==> src/rtl/seg_scan_ctrl.sv <==
// seg_scan_ctrl: time-multiplexed digit scanner feeding a shared dec416.
// Each enabled digit gets a blanking gap followed by a dwell window. Masked
// digits are skipped, and frame_done marks the wrap back to the lowest digit.
//
// state | meaning
// IDLE  | decoder disabled, waiting for run with a non-empty mask
// BLANK | decoder disabled, dec_in already holds the upcoming digit
// SHOW  | decoder enabled on dec_in for the dwell window
module seg_scan_ctrl #(
   parameter int NUM_DIGITS   = 4,
   parameter int DWELL_CYCLES = 1000,
   parameter int BLANK_CYCLES = 2
) (
   input  logic        clk,
   input  logic        reset,
   input  logic        run,
   input  logic [15:0] digit_mask,
   output logic [3:0]  dec_in,
   output logic        dec_enable,
   output logic        frame_done,
   output logic        busy
);

   localparam int MAX_CYC = (DWELL_CYCLES > BLANK_CYCLES) ? DWELL_CYCLES : BLANK_CYCLES;
   localparam int CW      = $clog2(MAX_CYC + 1);

   localparam logic [15:0]   valid_mask = 16'((32'd1 << NUM_DIGITS) - 32'd1);
   localparam logic [CW-1:0] blank_last = CW'(BLANK_CYCLES - 1);
   localparam logic [CW-1:0] dwell_last = CW'(DWELL_CYCLES - 1);

   typedef enum logic [1:0] {
      IDLE  = 2'd0,
      BLANK = 2'd1,
      SHOW  = 2'd2
   } state_t;

   state_t        state, state_n;
   logic [CW-1:0] cnt, cnt_n;
   logic [3:0]    dec_in_n;
   logic          dec_enable_n;
   logic          frame_done_n;
   logic          busy_n;

   logic [15:0]   eff_mask;
   logic [3:0]    first_idx;
   logic [3:0]    next_idx;
   logic          wrap;
   int            scan_idx;

   assign eff_mask = digit_mask & valid_mask;

   // Lowest active digit, and the next active digit after dec_in (cyclic).
   // Loops run downward so the nearest candidate is the last one assigned.
   always_comb begin
      first_idx = 4'd0;
      next_idx  = dec_in;
      scan_idx  = 0;
      for (int i = NUM_DIGITS - 1; i >= 0; i--) begin
         if (eff_mask[4'(i)]) first_idx = 4'(i);
      end
      for (int k = NUM_DIGITS; k >= 1; k--) begin
         scan_idx = int'(dec_in) + k;
         if (scan_idx >= NUM_DIGITS) scan_idx = scan_idx - NUM_DIGITS;
         if (eff_mask[4'(scan_idx)]) next_idx = 4'(scan_idx);
      end
      wrap = (next_idx <= dec_in);
   end

   // Next-state and next-output decode; run dropping beats counter expiry.
   always_comb begin
      state_n      = state;
      cnt_n        = cnt;
      dec_in_n     = dec_in;
      dec_enable_n = 1'b0;
      frame_done_n = 1'b0;
      case (state)
         IDLE: begin
            if (run && (eff_mask != 16'd0)) begin
               dec_in_n = first_idx;
               cnt_n    = '0;
               state_n  = BLANK;
            end
         end
         BLANK: begin
            if (!run) begin
               cnt_n   = '0;
               state_n = IDLE;
            end else if (cnt == blank_last) begin
               cnt_n        = '0;
               state_n      = SHOW;
               dec_enable_n = 1'b1;
            end else begin
               cnt_n = cnt + 1'b1;
            end
         end
         SHOW: begin
            if (!run) begin
               cnt_n   = '0;
               state_n = IDLE;
            end else if (cnt == dwell_last) begin
               cnt_n = '0;
               if (eff_mask == 16'd0) begin
                  state_n = IDLE;
               end else begin
                  state_n      = BLANK;
                  dec_in_n     = next_idx;
                  frame_done_n = wrap;
               end
            end else begin
               cnt_n        = cnt + 1'b1;
               dec_enable_n = 1'b1;
            end
         end
         default: begin
            cnt_n   = '0;
            state_n = IDLE;
         end
      endcase
      busy_n = (state_n != IDLE);
   end

   // State, counter and registered outputs; reset clears everything at once.
   always_ff @(posedge clk or posedge reset) begin
      if (reset) begin
         state      <= IDLE;
         cnt        <= '0;
         dec_in     <= 4'd0;
         dec_enable <= 1'b0;
         frame_done <= 1'b0;
         busy       <= 1'b0;
      end else begin
         state      <= state_n;
         cnt        <= cnt_n;
         dec_in     <= dec_in_n;
         dec_enable <= dec_enable_n;
         frame_done <= frame_done_n;
         busy       <= busy_n;
      end
   end

endmodule
==> config.mk <==
export PLATFORM = asap7
export DESIGN_NAME = seg_scan_ctrl
export DESIGN_NICKNAME = d
export VERILOG_FILES = /design/src/rtl/seg_scan_ctrl.sv
export SDC_FILE = /design/constraint.sdc
export NUM_CORES = 1
export LEC_CHECK = 0
export ABC_CLOCK_PERIOD_IN_PS = 440
export BUFFER_PORTS_ARGS = -buffer_cell BUFx2_ASAP7_75t_R
export CAP_MARGIN = 20
export CORE_AREA = 2.5 2.5 8.1 8.3
export CORNER = BC
export DETAILED_ROUTE_END_ITERATION = 7
export DIE_AREA = 0 0 10.6 10.8
export PLACE_DENSITY = 0.81
export RECOVER_POWER = 100
export SLEW_MARGIN = 20
export SYNTH_ARGS = -nofsm -noshare
export SYNTH_HDL_FRONTEND = slang
export SYNTH_SLANG_ARGS = --single-unit
==> constraint.sdc <==
# times in ps, capacitances in fF
create_clock -name clk -period 440 [get_ports clk]
set_clock_uncertainty 15 [all_clocks]
set_input_delay 88 -clock clk [delete_from_list [all_inputs] [get_ports clk]]
set_output_delay 88 -clock clk [all_outputs]
set_load 2 [all_outputs]
==> results.md <==
* Status: finished clean
* Slowest cell on crit path: DFFASRHQNx1
* Grt peak-use layer: M3
* Number of antenna diodes at 0
* Avg Synthesized Cell Area at 0.1332 µm²
* Post-synthesis cell count at 134
* Final Hold Vio Count at 0
* Crit-path max cell delay at 66 ps
* Power share of the clock group at 0.142
* CTS root buffer: BUFx2
* Routed wire length at 340 µm
* Grt ovf at 0
* Fillers at 149
* Clock Latency Late Sink at 33 ps
* IO Pins at 26
* Row Count at 20
* Syn. warnings at 1
* Buffer count from post-CTS setup fixing at 0
* Reg2reg setup slack at 189 ps
* Setup Crit Path Kind: flop to output pin
* PortBufs at 13
* Global-route wire length before repair at 569 µm
* CP required at 337 ps
* Clock Tree Buf Depth at 2
* Max-cap violations at 0
* RSZ-0062 raised after global routing: false
* Core Util, Final at 0.6913
* Share of post-route cells with drive strength above 1 at 0.3394
* Sw Share at 0.4181
* Post-synthesis cell area at 17.85 µm²
* Die height at 10.80 µm
* Post-DRT Antenna Nets at 0
* Synth-to-Final Area Change at 16.34%
* Vias in the first global route at 1,280
* Initial DRC count at 40
* Die area at 114.5 µm²
* Pre-antenna DRT Iters at 3
* CP Buf/Inv Count at 2
* WP data arrival at 159 ps
* Max Slew Vio Count at 0
* Worst-path maximum fanout at 10
* Final net count at 185
* Post-synthesis register bit count at 18
* Post-detail-place hpwl at 267 µm
* Resize count post-CTS at 0
* H-tree levels at 1
* Drt via density at 6.293
* Cell Int Power at 0.1601 mW
* Static Leakage at 10.29 nW
* GR M2 Demand/Resource at 0.07401
* Max Fclk at 3812 MHz
* Power share of the sequential group at 0.284
* Initial Util at 0.5942
* VDD IR max at 6626 µV
* GRT Total Usage at 0.03715
* Worst-Margin Slew at 111.7 ps
* Relative slew slack at 0.6510
* Post-Route Setup TNS at 0 ps
* CTS Hold Buffers Added at 0
* Core Area at 30.03 µm²
* Gpl congestion at 0.4757
* Startpoint types: flop
* Post-route cell area at 20.76 µm²
* GR M3 Demand/Resource at 0.08170
* Final setup violation count at 0
* Residual DRC at 0
* Pwr dens at 13,250 nW/µm²
* Worst Hold Class: flop to flop
* Final hold slack at 36.69 ps
* Routed length per instance at 1.659 µm
* Synth unique cells at 28
* CTS tree: done
* Die width at 10.60 µm
* Min Tclk post-route at 262.3 ps
* Logic gate share of total power at 0.574
* CP cell instances: INVx1, BUFx2
* Largest net degree at the start of global routing at 19
* Crit. End Element: output pin
* Routed via count at 1,290
* Worst path top cell family by delay: flip-flops
* Cell area after placement at 20.40 µm²
* GR Layer Usage M4 at 0.01023
* Seq/Total Area, Yosys at 0.3824
* CTS Buf Count at 3
* Switching pwr at 0.1151 mW
* Tcrit/Tclk final at 0.5961
* Worst-path clk slew at 23 ps
* Sink Count at 18
==> path summary, 6_finish.rpt <==
check,startpoint,endpoint,depth (start not counted)
worst max register to register,dec_in[0],dec_in[1],6
worst max-delay path,dec_in[0],dec_in[0],2
max in group asynchronous,reset,dec_in[0],2
worst min register to register,cnt[5],cnt[5],2
worst min-delay path,cnt[5],cnt[5],2
min in group asynchronous,reset,cnt[6],2
==> Yosys cell counts <==
library cell,instances,area share
NAND3x1,1,0.0090
TIEHIx1,1,0.0025
BUFx3,1,0.0049
NAND2x1,6,0.029
DFFASRHQNx1,18,0.38
AO21x1,9,0.044
INVx1,14,0.034
OR2x2,7,0.034
NOR2x1,5,0.025
AO211x2,2,0.026
OAI21x1,3,0.020
XNOR2x2,2,0.018
XOR2x2,3,0.027
AND2x2,13,0.064
OR3x1,5,0.025
AO32x1,2,0.013
OR4x1,8,0.046
BUFx6f,1,0.0082
AND3x1,10,0.049
AOI22x1,1,0.0082
AND4x1,3,0.017
INVx2,2,0.0065
AOI21x1,2,0.013
BUFx2,1,0.0041
OA211x2,6,0.039
AO22x1,2,0.015
OA22x2,1,0.0082
OA21x2,5,0.029
==> per-stage QoR <==
stage	std cells	power, mW	setup slack, ps
global route	205	0.2858	171.9
global placement	201	0.2350	166.8
floorplan	151	0.2217	175.4
finish	205	0.2752	177.7
detailed placement	201	0.2383	165.4
CTS	205	0.2767	190.1
==> worst reg2reg max path, stage by stage (launching register included) <==
cell	delay, ps
DFFASRHQNx1	66
INVx1	34
OA211x2	34
OA211x2	30
OR4x1	32
NAND3x1	12
OA22x2	18
==> power by group through the flow <==
stage	logic (mW)	clock network (mW)	registers (mW)
4_1_cts	0.159	0.0394	0.0788
3_3_place_gp	0.155	0	0.0796
3_5_place_dp	0.158	0	0.0801
2_1_floorplan	0.151	0	0.0709
6_report	0.158	0.0391	0.0782
5_1_grt	0.165	0.0415	0.0793
==> per-layer routing <==
layer	wire (µm)	up-vias
M1	-	512
M2	122	707
M3	177	59
M4	21	12
M5	18	0
M6	0	0
M7	0	-
==> cell families after synthesis <==
| family | count (synthesis) | share of synthesized area |
|---|---|---|
| AND/OR/NAND/NOR | 58 | 0.2974 |
| AO/OA/AOI/OAI | 33 | 0.2149 |
| flip-flops | 18 | 0.3824 |
| other | 1 | 0.002451 |
| XOR/XNOR | 5 | 0.04493 |
| buffers and inverters | 19 | 0.05801 |
==> sequential cells by signal, indices dropped and copies added (netlist names) <==
name	flops
frame_done	1
busy	1
dec_in	4
state	1
cnt	10
dec_enable	1
==> cell usage in the layout (no fill, tap or decap), types with 5 or more instances in the layout <==
master       instances
OR4x1                8
AND3x1              10
OR2x2                7
OA211x2              6
NAND2x1              6
AND2x2              13
AO21x1               9
TIEHIx1             18
INVx1               16
NOR2x1               5
DFFASRHQNx1         18
BUFx2               16
OR3x1                5
OA21x2               5
==> final cells by class <==
class | count | area, µm² | share of cell area
clock buffers | 4 | 0.3937 | 0.01896
inverters | 16 | 0.6998 | 0.03371
multi-input cells | 96 | 9.944 | 0.4789
flip-flops and latches | 18 | 6.823 | 0.3287
well taps | 40 | 1.166 | 0.05618
tie cells | 18 | 0.7873 | 0.03792
repair buffers | 13 | 0.9477 | 0.04565
No activity file was read; power rests on OpenSTA's default activity.
